`src/rtl/sparse_pe_v2.sv`:
```
// sparse_pe_v2: weight-stationary sparse PE. Double-buffered N:M weights
// loaded over a tagged shift chain, metadata-driven activation select,
// two-stage multiply / reduce-accumulate pipeline, act/w/psum forwarding.
module sparse_pe_v2 #(
  parameter int ROWS   = 2,
  parameter int BETA   = 4,
  parameter int M      = 4,
  parameter int MUL_DW = 8,
  parameter int ADD_DW = 32,
  parameter int TAG_W  = 4,
  parameter int PE_ID  = 0,
  parameter int SAT    = 0
) (
  input  logic                                                   clk,
  input  logic                                                   rst_n,
  input  logic [MUL_DW*M*BETA-1:0]                               act_in,
  input  logic                                                   act_valid_in,
  input  logic [ROWS*ADD_DW-1:0]                                 acc_in,
  input  logic [ROWS*BETA*(MUL_DW+((M > 1) ? $clog2(M) : 1))-1:0] w_in,
  input  logic                                                   w_valid_in,
  input  logic [TAG_W-1:0]                                       w_tag_in,
  input  logic                                                   i_wb,
  input  logic                                                   clear,
  output logic [MUL_DW*M*BETA-1:0]                               act_out,
  output logic                                                   act_valid_out,
  output logic [ROWS*BETA*(MUL_DW+((M > 1) ? $clog2(M) : 1))-1:0] w_out,
  output logic                                                   w_valid_out,
  output logic [TAG_W-1:0]                                       w_tag_out,
  output logic [ROWS*ADD_DW-1:0]                                 acc_out,
  output logic                                                   acc_valid_out,
  output logic                                                   err
);

  localparam int META_W = (M > 1) ? $clog2(M) : 1;
  localparam int SW     = MUL_DW + META_W;
  localparam int WW     = ROWS * BETA * SW;
  localparam int PW     = 2 * MUL_DW;
  localparam int GW     = ADD_DW + 1;

  logic [WW-1:0]               wbuf0, wbuf1;
  logic [1:0]                  loaded;
  logic                        w_load;
  logic [WW-1:0]               cur_w;
  logic [SW-1:0]               slot;
  logic [META_W-1:0]           meta;
  logic signed [MUL_DW-1:0]    wgt, act;
  logic signed [PW-1:0]        prod;
  logic [ROWS*BETA*ADD_DW-1:0] prod_c, prod_q;
  logic [ROWS*ADD_DW-1:0]      acc1_q;
  logic                        v1_q;
  logic [ROWS*ADD_DW-1:0]      sum_c;
  logic signed [GW-1:0]        gsum;

  // A load coinciding with clear is dropped so the flushed loaded flags
  // never point at a half-committed buffer.
  assign w_load = !clear && w_valid_in && (w_tag_in == TAG_W'(PE_ID));

  // Shift-chain and activation forwarding; data only moves with its valid.
  always_ff @(posedge clk or negedge rst_n) begin
    if (!rst_n) begin
      act_out       <= '0;
      act_valid_out <= 1'b0;
      w_out         <= '0;
      w_valid_out   <= 1'b0;
      w_tag_out     <= '0;
    end else begin
      act_valid_out <= act_valid_in;
      w_valid_out   <= w_valid_in;
      if (act_valid_in) act_out <= act_in;
      if (w_valid_in) begin
        w_out     <= w_in;
        w_tag_out <= w_tag_in;
      end
    end
  end

  // Weight double buffer: tagged words land in buf[i_wb].
  always_ff @(posedge clk or negedge rst_n) begin
    if (!rst_n) begin
      wbuf0 <= '0;
      wbuf1 <= '0;
    end else if (w_load) begin
      if (i_wb) wbuf1 <= w_in;
      else      wbuf0 <= w_in;
    end
  end

  // Stage-1 operands: metadata picks each weight's activation from its block.
  always_comb begin
    cur_w  = i_wb ? wbuf0 : wbuf1;
    prod_c = '0;
    slot   = '0;
    meta   = '0;
    wgt    = '0;
    act    = '0;
    prod   = '0;
    for (int unsigned r = 0; r < ROWS; r++) begin
      for (int unsigned j = 0; j < BETA; j++) begin
        slot = cur_w[(r*BETA+j)*SW +: SW];
        wgt  = slot[MUL_DW-1:0];
        meta = slot[SW-1:MUL_DW];
        act  = '0;
        for (int unsigned k = 0; k < M; k++) begin
          if (M == 1 || meta == META_W'(k)) act = act_in[(j*M+k)*MUL_DW +: MUL_DW];
        end
        prod = wgt * act;
        if (loaded[~i_wb]) prod_c[(r*BETA+j)*ADD_DW +: ADD_DW] = ADD_DW'(prod);
      end
    end
  end

  // Stage-2 reduction with one guard bit, then wrap or clamp.
  always_comb begin
    sum_c = '0;
    gsum  = '0;
    for (int unsigned r = 0; r < ROWS; r++) begin
      gsum = GW'($signed(acc1_q[r*ADD_DW +: ADD_DW]));
      for (int unsigned j = 0; j < BETA; j++) begin
        gsum = gsum + GW'($signed(prod_q[(r*BETA+j)*ADD_DW +: ADD_DW]));
      end
      if (SAT != 0 && gsum[ADD_DW] != gsum[ADD_DW-1])
        sum_c[r*ADD_DW +: ADD_DW] = gsum[ADD_DW] ? {1'b1, {(ADD_DW-1){1'b0}}}
                                                 : {1'b0, {(ADD_DW-1){1'b1}}};
      else
        sum_c[r*ADD_DW +: ADD_DW] = gsum[ADD_DW-1:0];
    end
  end

  // Loaded flags, sticky error and the two pipeline stages.
  always_ff @(posedge clk or negedge rst_n) begin
    if (!rst_n) begin
      loaded        <= '0;
      err           <= 1'b0;
      v1_q          <= 1'b0;
      prod_q        <= '0;
      acc1_q        <= '0;
      acc_valid_out <= 1'b0;
      acc_out       <= '0;
    end else if (clear) begin
      loaded        <= '0;
      err           <= 1'b0;
      v1_q          <= 1'b0;
      prod_q        <= '0;
      acc1_q        <= '0;
      acc_valid_out <= 1'b0;
      acc_out       <= '0;
    end else begin
      if (w_load) loaded[i_wb] <= 1'b1;
      v1_q <= act_valid_in;
      if (act_valid_in) begin
        prod_q <= prod_c;
        acc1_q <= acc_in;
        if (!loaded[~i_wb]) err <= 1'b1;
      end
      acc_valid_out <= v1_q;
      if (v1_q) acc_out <= sum_c;
    end
  end

endmodule

```
`config.mk`:
```
export PLATFORM = asap7
export DESIGN_NAME = sparse_pe_v2
export DESIGN_NICKNAME = d
export VERILOG_FILES = /design/src/rtl/sparse_pe_v2.sv
export SDC_FILE = /design/constraint.sdc
export NUM_CORES = 2
export LEC_CHECK = 0
export BUFFER_PORTS_ARGS = -buffer_cell BUFx4_ASAP7_75t_R
export CAP_MARGIN = 10
export CORE_UTILIZATION = 50
export CORNER = BC
export DETAILED_ROUTE_END_ITERATION = 8
export PLACE_DENSITY = 0.73
export SLEW_MARGIN = 5
export SYNTH_ARGS = -nofsm -noshare
export SYNTH_HDL_FRONTEND = slang
export SYNTH_SLANG_ARGS = --single-unit
```
`constraint.sdc`:
```
# times in ps, capacitances in fF
create_clock -name clk -period 652 [get_ports clk]
set_clock_uncertainty 5 [all_clocks]
set_input_delay 65.2 -clock clk [delete_from_list [all_inputs] [get_ports clk]]
set_output_delay 65.2 -clock clk [all_outputs]
set_load 1 [all_outputs]
```
`asap7_excerpts/config.mk`:
```
# From asap7/config.mk (excerpt)
# The design's config.mk overrides what is set with ?=.
export DONT_USE_CELLS          = *x1p*_ASAP7* *xp*_ASAP7*
export DONT_USE_CELLS          += SDF* ICG*
export PLACE_DENSITY ?= 0.60
export MIN_ROUTING_LAYER       ?= M2
export MIN_CLK_ROUTING_LAYER   ?= M4
export MAX_ROUTING_LAYER       ?= M7
```
`asap7_excerpts/tech.lef`:
```
# From asap7/lef/asap7_tech_1x_201209.lef (excerpt)
LAYER M1
  TYPE ROUTING ;
  DIRECTION VERTICAL ;
  PITCH 0.036 ;
  WIDTH 0.018 ;
END M1
LAYER M2
  TYPE ROUTING ;
  DIRECTION HORIZONTAL ;
  WIDTH 0.018 ;
  PITCH 0.045 0.036 ;
END M2
LAYER M3
  TYPE ROUTING ;
  DIRECTION VERTICAL ;
  PITCH 0.036 ;
  WIDTH 0.018 ;
END M3
LAYER M4
  TYPE ROUTING ;
  DIRECTION HORIZONTAL ;
  PITCH 0.048 ;
  WIDTH 0.024 ;
END M4
LAYER M5
  TYPE ROUTING ;
  DIRECTION VERTICAL ;
  PITCH 0.048 ;
  WIDTH 0.024 ;
END M5
LAYER M6
  TYPE ROUTING ;
  DIRECTION HORIZONTAL ;
  PITCH 0.064 ;
  WIDTH 0.032 ;
END M6
LAYER M7
  TYPE ROUTING ;
  DIRECTION VERTICAL ;
  PITCH 0.064 ;
  WIDTH 0.032 ;
  TYPE ROUTING ;
  DIRECTION VERTICAL ;
END M7
# From asap7/lef/asap7sc7p5t_28_R_1x_220121a.lef (excerpt)
SITE asap7sc7p5t
  CLASS CORE ;
  SIZE 0.054 BY 0.270 ;
END asap7sc7p5t
```
`asap7_excerpts/setRC.tcl`:
```
# From asap7/setRC.tcl (excerpt)
# kohm/um and fF/um, for estimates until the routed wires are extracted.
set_layer_rc -layer M2 -resistance 4.62311E-02 -capacitance 1.84542E-01
set_layer_rc -layer M3 -resistance 3.63251E-02 -capacitance 1.53955E-01
set_layer_rc -layer M4 -resistance 2.03083E-02 -capacitance 1.89434E-01
set_layer_rc -layer M5 -resistance 1.93005E-02 -capacitance 1.71593E-01
set_layer_rc -layer M6 -resistance 1.18619E-02 -capacitance 1.76146E-01
set_layer_rc -layer M7 -resistance 1.25311E-02 -capacitance 1.47030E-01
set_wire_rc -signal -resistance 3.23151E-02 -capacitance 1.73323E-01
set_wire_rc -clock -resistance 5.13971E-02 -capacitance 1.44549E-01
```
`asap7_excerpts/cells.lib`:
```
/* Excerpt of the cell library that the flow read, with its values unchanged. Cells: for some kinds
   of gate, the type with the most total area after synthesis. Some cells of the worst setup path
   after synthesis are included. Some of that path's arcs have their delay table, in full. Of an
   arc's conditions, only those that set its delay on the path are kept. The other tables are
   samples, cut to their first index points. Units and nominal conditions, the same in each file,
   are given once. Other cells, attributes and tables are omitted. */
/* asap7/lib/NLDM/asap7sc7p5t_AO_RVT_FF_nldm_211120.lib.gz */
library (asap7sc7p5t_AO_RVT_FF_nldm_211120) {
  delay_model : table_lookup;
  capacitive_load_unit (1,ff);
  leakage_power_unit : "1pW";
  time_unit : "1ps";
  voltage_unit : "1V";
  nom_temperature : 0;
  nom_voltage : 0.77;
  operating_conditions (PVT_0P77V_0C) {
    process : 1;
    temperature : 0;
    voltage : 0.77;
  }
  lu_table_template (delay_template_7x7_x1) {
    variable_1 : input_net_transition;
    variable_2 : total_output_net_capacitance;
  }
  cell (AO21x1_ASAP7_75t_R) {
    area : 0.08748;
    pin (Y) {
      direction : output;
      function : "(A1 * A2) + (B)";
      timing () {
        related_pin : "B";
        timing_sense : positive_unate;
        timing_type : combinational;
        when : "(!A1 * A2)";
        cell_fall (delay_template_7x7_x1) {
          index_1 ("5, 10, 20, 40, 80, 160, 320");
          index_2 ("0.72, 1.44, 2.88, 5.76, 11.52, 23.04, 46.08");
          values ( \
            "14.9859, 17.1689, 20.9613, 27.8794, 41.2786, 67.9014, 121.083", \
            "16.1007, 18.2854, 22.0666, 28.9953, 42.4014, 69.0261, 122.209", \
            "18.1893, 20.3957, 24.1997, 31.1317, 44.5267, 71.1549, 124.335", \
            "21.4145, 23.7052, 27.5874, 34.5734, 48.0512, 74.688, 127.859", \
            "26.231, 28.6314, 32.6428, 39.769, 53.2913, 80.0352, 133.199", \
            "33.7709, 36.3984, 40.5847, 47.8101, 61.3779, 88.0961, 141.433", \
            "45.2899, 48.1824, 52.787, 60.49, 74.245, 101.124, 154.347" \
          );
        }
      }
    }
    pin (A1) {
      direction : input;
      capacitance : 0.620008;
      rise_capacitance : 0.620008;
      fall_capacitance : 0.611597;
    }
    pin (A2) {
      direction : input;
      capacitance : 0.634173;
      rise_capacitance : 0.634173;
      fall_capacitance : 0.634001;
    }
    pin (B) {
      direction : input;
      capacitance : 0.634463;
      rise_capacitance : 0.626818;
      fall_capacitance : 0.634463;
    }
  }
}
/* asap7/lib/NLDM/asap7sc7p5t_INVBUF_RVT_FF_nldm_220122.lib.gz */
library (asap7sc7p5t_INVBUF_RVT_FF_nldm_211120) {
  cell (INVx1_ASAP7_75t_R) {
    area : 0.04374;
    leakage_power () {
      value : 32.6162;
    }
    pin (Y) {
      direction : output;
      function : "!A";
    }
    pin (A) {
      direction : input;
      capacitance : 0.683716;
      rise_capacitance : 0.683678;
      fall_capacitance : 0.683716;
    }
  }
}
/* asap7/lib/NLDM/asap7sc7p5t_OA_RVT_FF_nldm_211120.lib.gz */
library (asap7sc7p5t_OA_RVT_FF_nldm_211120) {
  lu_table_template (delay_template_7x7_x1) {
    variable_1 : input_net_transition;
    variable_2 : total_output_net_capacitance;
  }
  cell (OA21x2_ASAP7_75t_R) {
    area : 0.10206;
    pin (Y) {
      direction : output;
      function : "(A1 * B) + (A2 * B)";
      timing () {
        related_pin : "A2";
        timing_sense : positive_unate;
        timing_type : combinational;
        cell_rise (delay_template_7x7_x1) {
          index_1 ("5, 10, 20, 40, 80, 160, 320");
          index_2 ("1.44, 2.88, 5.76, 11.52, 23.04, 46.08, 92.16");
          values ( \
            "15.2143, 17.7537, 22.1247, 30.0631, 45.4002, 75.8248, 136.576", \
            "16.5926, 19.1316, 23.4977, 31.4478, 46.7988, 77.2226, 137.975", \
            "19.3188, 21.8512, 26.2193, 34.1652, 49.5141, 79.9477, 140.704", \
            "23.0486, 25.6471, 30.0836, 38.1596, 53.4996, 83.9296, 144.691", \
            "27.9889, 30.6304, 35.08, 43.1209, 58.5988, 89.0958, 149.844", \
            "34.1235, 36.9987, 41.5767, 49.6588, 64.9275, 95.4723, 156.282", \
            "41.4966, 44.7201, 49.645, 57.9895, 73.3779, 103.632, 164.604" \
          );
        }
      }
    }
    pin (A1) {
      direction : input;
      capacitance : 0.618357;
      rise_capacitance : 0.61012;
      fall_capacitance : 0.618357;
    }
    pin (A2) {
      direction : input;
      capacitance : 0.64849;
      rise_capacitance : 0.64849;
      fall_capacitance : 0.648421;
    }
    pin (B) {
      direction : input;
      capacitance : 0.636321;
      rise_capacitance : 0.636321;
      fall_capacitance : 0.629252;
    }
  }
}
/* asap7/lib/NLDM/asap7sc7p5t_SIMPLE_RVT_FF_nldm_211120.lib.gz */
library (asap7sc7p5t_SIMPLE_RVT_FF_nldm_250407) {
  lu_table_template (delay_template_7x7) {
    variable_1 : input_net_transition;
    variable_2 : total_output_net_capacitance;
  }
  power_lut_template (power_template_7x7) {
    variable_1 : input_transition_time;
    variable_2 : total_output_net_capacitance;
  }
  cell (AND2x2_ASAP7_75t_R) {
    area : 0.08748;
    cell_leakage_power : 91.3895;
    leakage_power () {
      value : 91.3895;
    }
    pin (Y) {
      direction : output;
      function : "(A * B)";
    }
    pin (A) {
      direction : input;
      capacitance : 0.565527;
      rise_capacitance : 0.565527;
      fall_capacitance : 0.554236;
    }
    pin (B) {
      direction : input;
      capacitance : 0.577011;
      rise_capacitance : 0.576139;
      fall_capacitance : 0.577011;
    }
  }
  cell (FAx1_ASAP7_75t_R) {
    area : 0.20412;
    cell_leakage_power : 145.43;
    leakage_power () {
      value : 145.43;
    }
    pin (CON) {
      direction : output;
      function : "(!A * !B) + (!A * !CI) + (!B * !CI)";
      internal_power () {
        related_pin : "CI";
        rise_power (power_template_7x7) {
          index_1 ("5, 10");
          index_2 ("0.72, 1.44, 2.88");
          values ( \
            "0.563796, 0.567679, 0.570539", \
            "0.555499, 0.561588, 0.566847" \
          );
        }
      }
    }
    pin (SN) {
      direction : output;
      function : "(A * B * !CI) + (A * !B * CI) + (!A * B * CI) + (!A * !B * !CI)";
    }
    pin (A) {
      direction : input;
      capacitance : 2.04328;
      rise_capacitance : 2.04328;
      fall_capacitance : 2.0414;
    }
    pin (B) {
      direction : input;
      capacitance : 2.24198;
      rise_capacitance : 2.23871;
      fall_capacitance : 2.24198;
    }
    pin (CI) {
      direction : input;
      capacitance : 1.65129;
      rise_capacitance : 1.64904;
      fall_capacitance : 1.65129;
    }
  }
  cell (MAJx2_ASAP7_75t_R) {
    area : 0.13122;
    pin (Y) {
      direction : output;
      function : "(A * B) + (A * C) + (B * C)";
      timing () {
        related_pin : "C";
        timing_sense : positive_unate;
        timing_type : combinational;
        when : "(!A * B)";
        cell_fall (delay_template_7x7) {
          index_1 ("5, 10, 20, 40, 80, 160, 320");
          index_2 ("1.44, 2.88, 5.76, 11.52, 23.04, 46.08, 92.16");
          values ( \
            "19.4787, 22.0238, 26.22, 33.548, 47.25, 74.1126, 127.639", \
            "20.8327, 23.3755, 27.5774, 34.9111, 48.6112, 75.4806, 129.027", \
            "23.2751, 25.8125, 30.0167, 37.3536, 51.0621, 77.9285, 131.46", \
            "27.2151, 29.8201, 34.1, 41.498, 55.2253, 82.0925, 135.631", \
            "32.8908, 35.6421, 40.0452, 47.5941, 61.4261, 88.3516, 141.877", \
            "41.1653, 44.1324, 48.7748, 56.5461, 70.5465, 97.4658, 151.056", \
            "53.8078, 57.1327, 62.2559, 70.4565, 84.713, 111.675, 165.274" \
          );
        }
      }
    }
    pin (A) {
      direction : input;
      capacitance : 0.660089;
      rise_capacitance : 0.660089;
      fall_capacitance : 0.659783;
    }
    pin (B) {
      direction : input;
      capacitance : 1.2507;
      rise_capacitance : 1.23965;
      fall_capacitance : 1.2507;
    }
    pin (C) {
      direction : input;
      capacitance : 1.07706;
      rise_capacitance : 1.07451;
      fall_capacitance : 1.07706;
    }
  }
  cell (XNOR2x2_ASAP7_75t_R) {
    area : 0.16038;
    cell_leakage_power : 154.365;
    leakage_power () {
      value : 154.365;
    }
    pin (Y) {
      direction : output;
      function : "(A * B) + (!A * !B)";
    }
    pin (A) {
      direction : input;
      capacitance : 1.08224;
      rise_capacitance : 1.07583;
      fall_capacitance : 1.08224;
    }
    pin (B) {
      direction : input;
      capacitance : 1.01434;
      rise_capacitance : 1.01434;
      fall_capacitance : 0.918217;
    }
  }
}
/* asap7/lib/NLDM/asap7sc7p5t_SEQ_RVT_FF_nldm_220123.lib */
library (asap7sc7p5t_SEQ_RVT_FF_nldm_220123) {
  power_lut_template (passive_power_template_7x1) {
    variable_1 : input_transition_time;
  }
  cell (DFFASRHQNx1_ASAP7_75t_R) {
    area : 0.37908;
    leakage_power () {
      value : 190.671;
    }
    pin (QN) {
      direction : output;
      function : "IQN";
    }
    pin (CLK) {
      direction : input;
      capacitance : 0.503152;
      rise_capacitance : 0.503152;
      fall_capacitance : 0.502958;
      internal_power () {
        when : "(!D * !RESETN * !SETN * !QN)";
        rise_power (passive_power_template_7x1) {
          index_1 ("5, 10, 20");
          values ( \
            "0.3345, 0.32966, 0.324972" \
          );
        }
      }
    }
    pin (D) {
      direction : input;
      capacitance : 0.623429;
      rise_capacitance : 0.623429;
      fall_capacitance : 0.620511;
    }
    pin (RESETN) {
      direction : input;
      capacitance : 0.802909;
      rise_capacitance : 0.802909;
      fall_capacitance : 0.800303;
    }
    pin (SETN) {
      direction : input;
      capacitance : 1.16446;
      rise_capacitance : 1.16211;
      fall_capacitance : 1.16446;
    }
    ff (IQN,IQNN) {
      clear : "!SETN";
      clocked_on : "CLK";
      next_state : "!D";
      preset : "!RESETN";
    }
  }
}
```
---- Word level (Yosys, flattened, before mapping) ----
Cells that the tools add are included.
storage, ports and cells
  word-level logic and storage cells ...... 137
  register bits ........................... 763
  output and inout bits ................... 280
operators by class
  $lt $le $gt $ge ......................... 3
  multiply operators ...................... 8
  equal/unequal tests ..................... 25
  add/subtract/negate cells ............... 8
  mux-type cells .......................... 58
  reduce and logical (&&, ||, !) cells .... 19
  bitwise gates (word level) .............. 2
operators by type and width
  operator                                                                       number
  256-bit two-way mux                                                            2
  32-bit adder                                                                   8
  32-bit two-way mux                                                             8
  64-bit two-way mux                                                             4
  8-bit two-way mux                                                              32
  8-bit by 8-bit multiplier with 16-bit output                                   8
  80-bit two-way mux                                                             1
  2-bit equality test (second input constant)                                    16
  2-bit by 1-bit equality test with 1-bit output (second input constant)         8
  2-bit zero test                                                                8
  1-bit two-way mux                                                              8
  2-bit AND reduction                                                            3
  2-bit nonzero test                                                             3
  4-bit zero test                                                                1
  1-bit by 2-bit less-than comparator with 1-bit output (second input constant)  2
  2-bit two-way mux                                                              2
  1-bit logical AND                                                              3
  2-bit inequality test (second input constant)                                  1
  2-bit bitwise OR                                                               1
  1-bit demux with 1-bit select                                                  1
  1-bit greater-or-equal comparator (second input constant)                      1
  1-bit zero test                                                                1
  1-bit NOT                                                                      1

---- Depth between registers and ports, before layout ----
  depth after elaboration ................. 10
  gate-level depth with buffers ........... 29
  mapped depth without buffers ............ 23

---- Worst setup path after synthesis ----
No wires, ideal clock.
  kind .................................... in2reg
  from .................................... input port i_wb
  to ...................................... register prod_q[78]
  stages .................................. 23
  setup time .............................. 14.9 ps
  arrival time ............................ 717.9 ps
  setup slack ............................. -85.8 ps
  path buffers ............................ 6
  required time ........................... 632.1 ps
  cells stage by stage .................... BUFx12f BUFx6f BUFx2 BUFx3 OA21x2 BUFx3 NAND2x1 OA211x2 AO21x1 BUFx2 OR2x2 FAx1 FAx1 INVx1 FAx1 INVx1 FAx1 XNOR2x2 AO221x1 OA211x2 MAJx2 XOR2x2 AO32x1
on the way
  word-level cells in the longest chain between the ends .. 10
RTL lines
  what                                          RTL line  text
  start: declaration                            22        input logic i_wb,
  80-bit two-way mux                            90        cur_w = i_wb ? wbuf0 : wbuf1;
  2-bit zero test                               104       if (M == 1 || meta == META_W'(k)) act = act_in[(j*M+k)*MUL_DW +: MUL_DW];
  8-bit two-way mux (4 in a row)                104
  8-bit by 8-bit multiplier with 16-bit output  106       prod = wgt * act;
  32-bit two-way mux *                          107       if (loaded[~i_wb]) prod_c[(r*BETA+j)*ADD_DW +: ADD_DW] = ADD_DW'(prod);
  256-bit two-way mux *                         150       if (act_valid_in) begin
  256-bit two-way mux *                         139       end else if (clear) begin
  end signal: assignment                        151       prod_q <= prod_c;
  end: declaration                              48        logic [ROWS*BETA*ADD_DW-1:0] prod_c, prod_q;
Mark *: on every way between the ends. The rest lies on a longest branch, timed or not. The select of a mux whose other input is x is not followed.
A chain may end at the register's enable or synchronous reset.

---- Worst setup path after layout ----
  from .................................... register wbuf0[19]
  to ...................................... register prod_q[46]
on the way
  word-level cells in the longest chain between the ends .. 10
RTL lines
  what                                            RTL line  text
  start: declaration                              40        logic [WW-1:0] wbuf0, wbuf1;
  start signal: assignment                        84        else wbuf0 <= w_in;
  80-bit two-way mux *                            90
  2-bit zero test                                 104
  8-bit two-way mux (3 in a row)                  104
  8-bit two-way mux *                             104
  8-bit by 8-bit multiplier with 16-bit output *  106
  32-bit two-way mux *                            107
  256-bit two-way mux *                           150
  256-bit two-way mux *                           139
Marks and branches as above.

---- Use of the excerpt's cells after synthesis ----
instances and area
  cell                           number  total area (µm²)
  DFFASRHQNx1                    635     240.716
  FAx1                           433     88.384
  AND2x2                         684     59.836
  XNOR2x2                        340     54.529
  INVx1                          1142    49.951
  AO21x1                         542     47.414
  OA21x2                         159     16.228
  MAJx2                          111     14.565
  types not in the excerpt (45)  2221    235.846
  total                          6267    807.470

---- Worst setup path after synthesis, arc by arc ----
No wires, ideal clock.
start of the path
  kind .................................... in2reg
  input arrival ........................... 65.2 ps
arc by arc
  cell     arc      edges         input transition (ps)  output load (fF)  arc delay (ps)  arrival at the output (ps)
  BUFx12f  A to Y   rise to rise  0.0                    16.11             13.4            78.6
  BUFx6f   A to Y   rise to rise  13.0                   8.39              16.6            95.1
  BUFx2    A to Y   rise to rise  11.9                   6.99              22.9            118.1
  BUFx3    A to Y   rise to rise  23.6                   6.91              22.1            140.2
  OA21x2   A2 to Y  rise to rise  17.2                   0.69              17.2            157.5
  BUFx3    A to Y   rise to rise  7.2                    6.98              18.0            175.4
  NAND2x1  B to Y   rise to fall  17.0                   0.44              6.3             181.7
  OA211x2  C to Y   fall to fall  7.7                    0.63              26.3            208.0
  AO21x1   B to Y   fall to fall  9.2                    0.58              15.5            223.5
  BUFx2    A to Y   fall to fall  6.9                    7.21              21.8            245.2
  OR2x2    A to Y   fall to fall  20.8                   4.48              24.9            270.2
  FAx1     B to SN  fall to fall  15.5                   9.39              135.7           405.8
  FAx1     A to SN  fall to fall  128.3                  0.68              45.6            451.4
  INVx1    A to Y   fall to rise  40.7                   2.24              18.9            470.3
  FAx1     B to SN  rise to fall  23.2                   0.68              30.7            501.0
  INVx1    A to Y   fall to rise  19.8                   2.04              13.4            514.4
  FAx1     A to SN  rise to rise  17.0                   3.49              61.7            576.1
  XNOR2x2  B to Y   rise to fall  71.4                   1.53              33.4            609.5
  AO221x1  C to Y   fall to fall  10.0                   0.57              21.6            631.0
  OA211x2  A2 to Y  fall to fall  8.8                    2.16              24.6            655.7
  MAJx2    C to Y   fall to fall  13.1                   1.72              22.1            677.8
  XOR2x2   B to Y   fall to rise  10.1                   0.44              23.6            701.4
  AO32x1   B2 to Y  rise to rise  6.1                    0.62              16.5            717.9
end of the path
  arrival time ............................ 717.9 ps
  required time ........................... 632.1 ps
  setup slack ............................. -85.8 ps

==> flow_summary.toml <==
[status]
outcome = "finished, final reports clean"

[floorplanning]
dieHeight_um = 42.2
floorplan.die.width_um = 42.2
floorplan.rows = 148
number_of_top_level_pins = 562
initial_core_util_pct = 50.4
fp.coreArea_um2 = 1600
dieArea_um2 = 1780

[timing]
worst_slew_pin_slew_ps = 266
rel_slew_slack_pct = 16.8
final_hold_slack_ps = 7.90
setup_repair_after_global_routing_missed_its_margin = "false"
setup_viol = 0
totalNegativeSetupSlack_ps = 0
timing.fmax_mhz = 1580
finalHoldViolations = 0
final.min_clock_period_ps = 634
slew_violations = 0
share_of_the_clock_period_used_by_the_worst_path_pct = 97.2

[job]
max-cap-violations = 0

[placed_design]
estimated_wirelength_of_the_detail_placed_design_um = 16500
place_area_um2 = 903
io_buffers = 561
gpl.final_weighted_congestion = 0.631

[grt]
grtUsageTotal_pct = 13.6
global_route_wire_length_before_repair_um = 31000
globalRoutem2Util_pct = 33.6
grt_max_degree = 123
most_congested_layer_reported_by_global_routing = "M2"
grt_pass1_vias = 54000
gr-usage-m4_pct = 5.35
grt-ovfl-total = 0
grt_use_m3_pct = 25.8

[route]
drtIter0Drc = 1867
totalWireLength_um = 20500
final_routed_drc_violation_total = 0
vias_per_cell = 7.53
via_count = 60500
detail_route.first_pass.iterations = 4
drt.antenna.violating_nets = 0
routed_wire_length_per_instance_um = 2.55

[worst_setup_path]
crit_arrival_ps = 690
reg2reg_setup_slack_ps = 18
timing.critical_path.required_ps = 708
reg2reg_depth = 21
crit-reg2reg-launch = "wbuf0[19]$_DFFE_PN0P_"
critical_path_start_type = "register"
critical_path_class = "reg2reg"
timing.rr.end = "prod_q[46]$_DFFE_PN0P_"
crit_end_element = "register"
critical_path.max_fanout = 7

[cts]
postCtsResizedCells = 0
max-clock-path-buffers = 3
cts_sinks = 635
clock-root-buffer = "BUFx8"
clkLatencyLatePin_ps = 83
htree_num_levels = 2
tritoncts.num_buffers = 37
clk_transition_reported_paths_ps = 21
cts_tree = "done"

[layout]
finish.utilization_pct = 58.4
drive_above_1_share_pct = 38.3
n_antenna_cell = 0
design_area_um2 = 936
nets = 8351
syn2layout_area_growth_pct = 15.9

[synth]
post_syn_area_per_cell_um2 = 0.129
yosysUniqueCellTypes = 53
synthFlopType = "DFFASRHQNx1"
ys_warn_count = 1
number_of_cells_produced_by_synthesis = 6267
cell_area_after_synthesis_um2 = 807
async_reset_ff_share_pct = 100
share_of_synthesized_area_occupied_by_flip_flops_and_latches_pct = 29.8
flop_and_latch_count_out_of_synthesis = 635

[hold_path]
hold_crit_start = "acc_in[42]"
hold-path-cell-count = 2
hold_path_class = "in2reg"
endpoint_with_the_worst_hold_slack = "acc1_q[42]$_DFFE_PN0P_"
cell usage after synthesis, drive strengths merged (165+ instances only):
cell type	count	area, um2
AND2	684	59.8
AND3	168	14.8
XNOR2	347	55.8
XOR2	165	26.5
NAND2	282	25.0
BUF	322	24.5
DFFASRHQN	635	241
INV	1144	50.1
OA211	178	20.8
AO21	543	47.5
NOR2	283	24.8
FA	433	88.4
critical path, stage by stage, from the launching register on:
cell and delay (ps):
DFFASRHQNx1 61, AND2x2 26, AOI21x1 22, NAND2x1 8, OA211x2 28, AO21x1 24, OR2x2 23, FAx1 48
FAx1 36, INVx1 16, FAx1 39, INVx1 17, FAx1 52, XNOR2x2 34, OR3x1 20, OA211x2 25
MAJx2 24, MAJx2 25, OAI21x1 14, AO31x2 21, XNOR2x1 17, AO32x2 20
final cells by class:
cell class	count	area, um2
Clock inverter	12	2.64
Sequential cell	635	241
Tie cell	635	27.8
Multi-Input combinational cell	4165	493
Inverter	1144	50.2
Clock buffer	53	14.2
Fill cell	8184	668
Timing Repair Buffer	1018	96.8
Tap cell	371	10.8
metrics by stage:
stage,setup slack (ps),cells
floorplan,-60.3,6901
global placement,-21.8,7763
detailed placement,-34.3,7763
CTS,8.58,8029
global route,0.101,8033
finish,18.2,8033
layout by cell type (no fill, tap or decap), drive strengths merged, types with 18 or more instances in the layout:
cell type     n
INV        1150
BUF        1071
AND2        684
DFFASRHQN   635
TIEHI       635
AO21        543
FA          433
XNOR2       347
NOR2        283
NAND2       282
OA211       178
AND3        168
XOR2        165
OA21        159
AO32        136
OR3         132
OR2         126
MAJ         111
AOI21        81
AO22         68
OAI21        50
AO221        33
AO211        32
AOI211       31
AND4         23
OR4          18
cells by family (layout without fill, tap and decap cells):
family | after synthesis | count (layout) | share of synthesized area (%)
flip-flops | 635 | 635 | 29.8
AND/OR/NAND/NOR | 1740 | 1740 | 19.2
other | 1 | 635 | 0.00542
AO/OA/AOI/OAI | 1369 | 1369 | 18.9
adder cells (fa/ha/maj) | 544 | 544 | 12.7
XOR/XNOR | 512 | 512 | 10.2
buffers and inverters | 1466 | 2227 | 9.24
per-layer routing:
| metal | wire [um] | up-vias |
|---|---|---|
| M7 | 3 | - |
| M5 | 549 | 6 |
| M1 | - | 21200 |
| M3 | 9500 | 4855 |
| M6 | 5 | 2 |
| M4 | 3380 | 479 |
| M2 | 7030 | 33900 |
worst max path at each step:
stage / from / to / slack [ps]
after floorplan: i_wb / prod_q[78]$_DFFE_PN0P_ / -60
after global placement: i_wb / prod_q[110]$_DFFE_PN0P_ / -22
after detailed placement: i_wb / prod_q[110]$_DFFE_PN0P_ / -34
after CTS: wbuf0[38]$_DFFE_PN0P_ / prod_q[110]$_DFFE_PN0P_ / 9
after global routing: wbuf0[19]$_DFFE_PN0P_ / prod_q[46]$_DFFE_PN0P_ / 0.1
final: wbuf0[19]$_DFFE_PN0P_ / prod_q[46]$_DFFE_PN0P_ / 18
timing repair:
item,4_1_cts,5_1_grt
setup buffers,0,1
hold buffers,201,0
hold endpoints to repair,371,0
setup endpoints to repair,0,2
registers in the layout, indices dropped and copies added, names as in the netlist, 2 cells and up:
register / flops
w_out: 80
wbuf1: 80
prod_q: 128
loaded: 2
wbuf0: 80
acc1_q: 64
w_tag_out: 4
act_out: 128
acc_out: 64
Power is not shown: default switching activity piles up to over one toggle a cycle in this logic, so the estimate is an artifact.
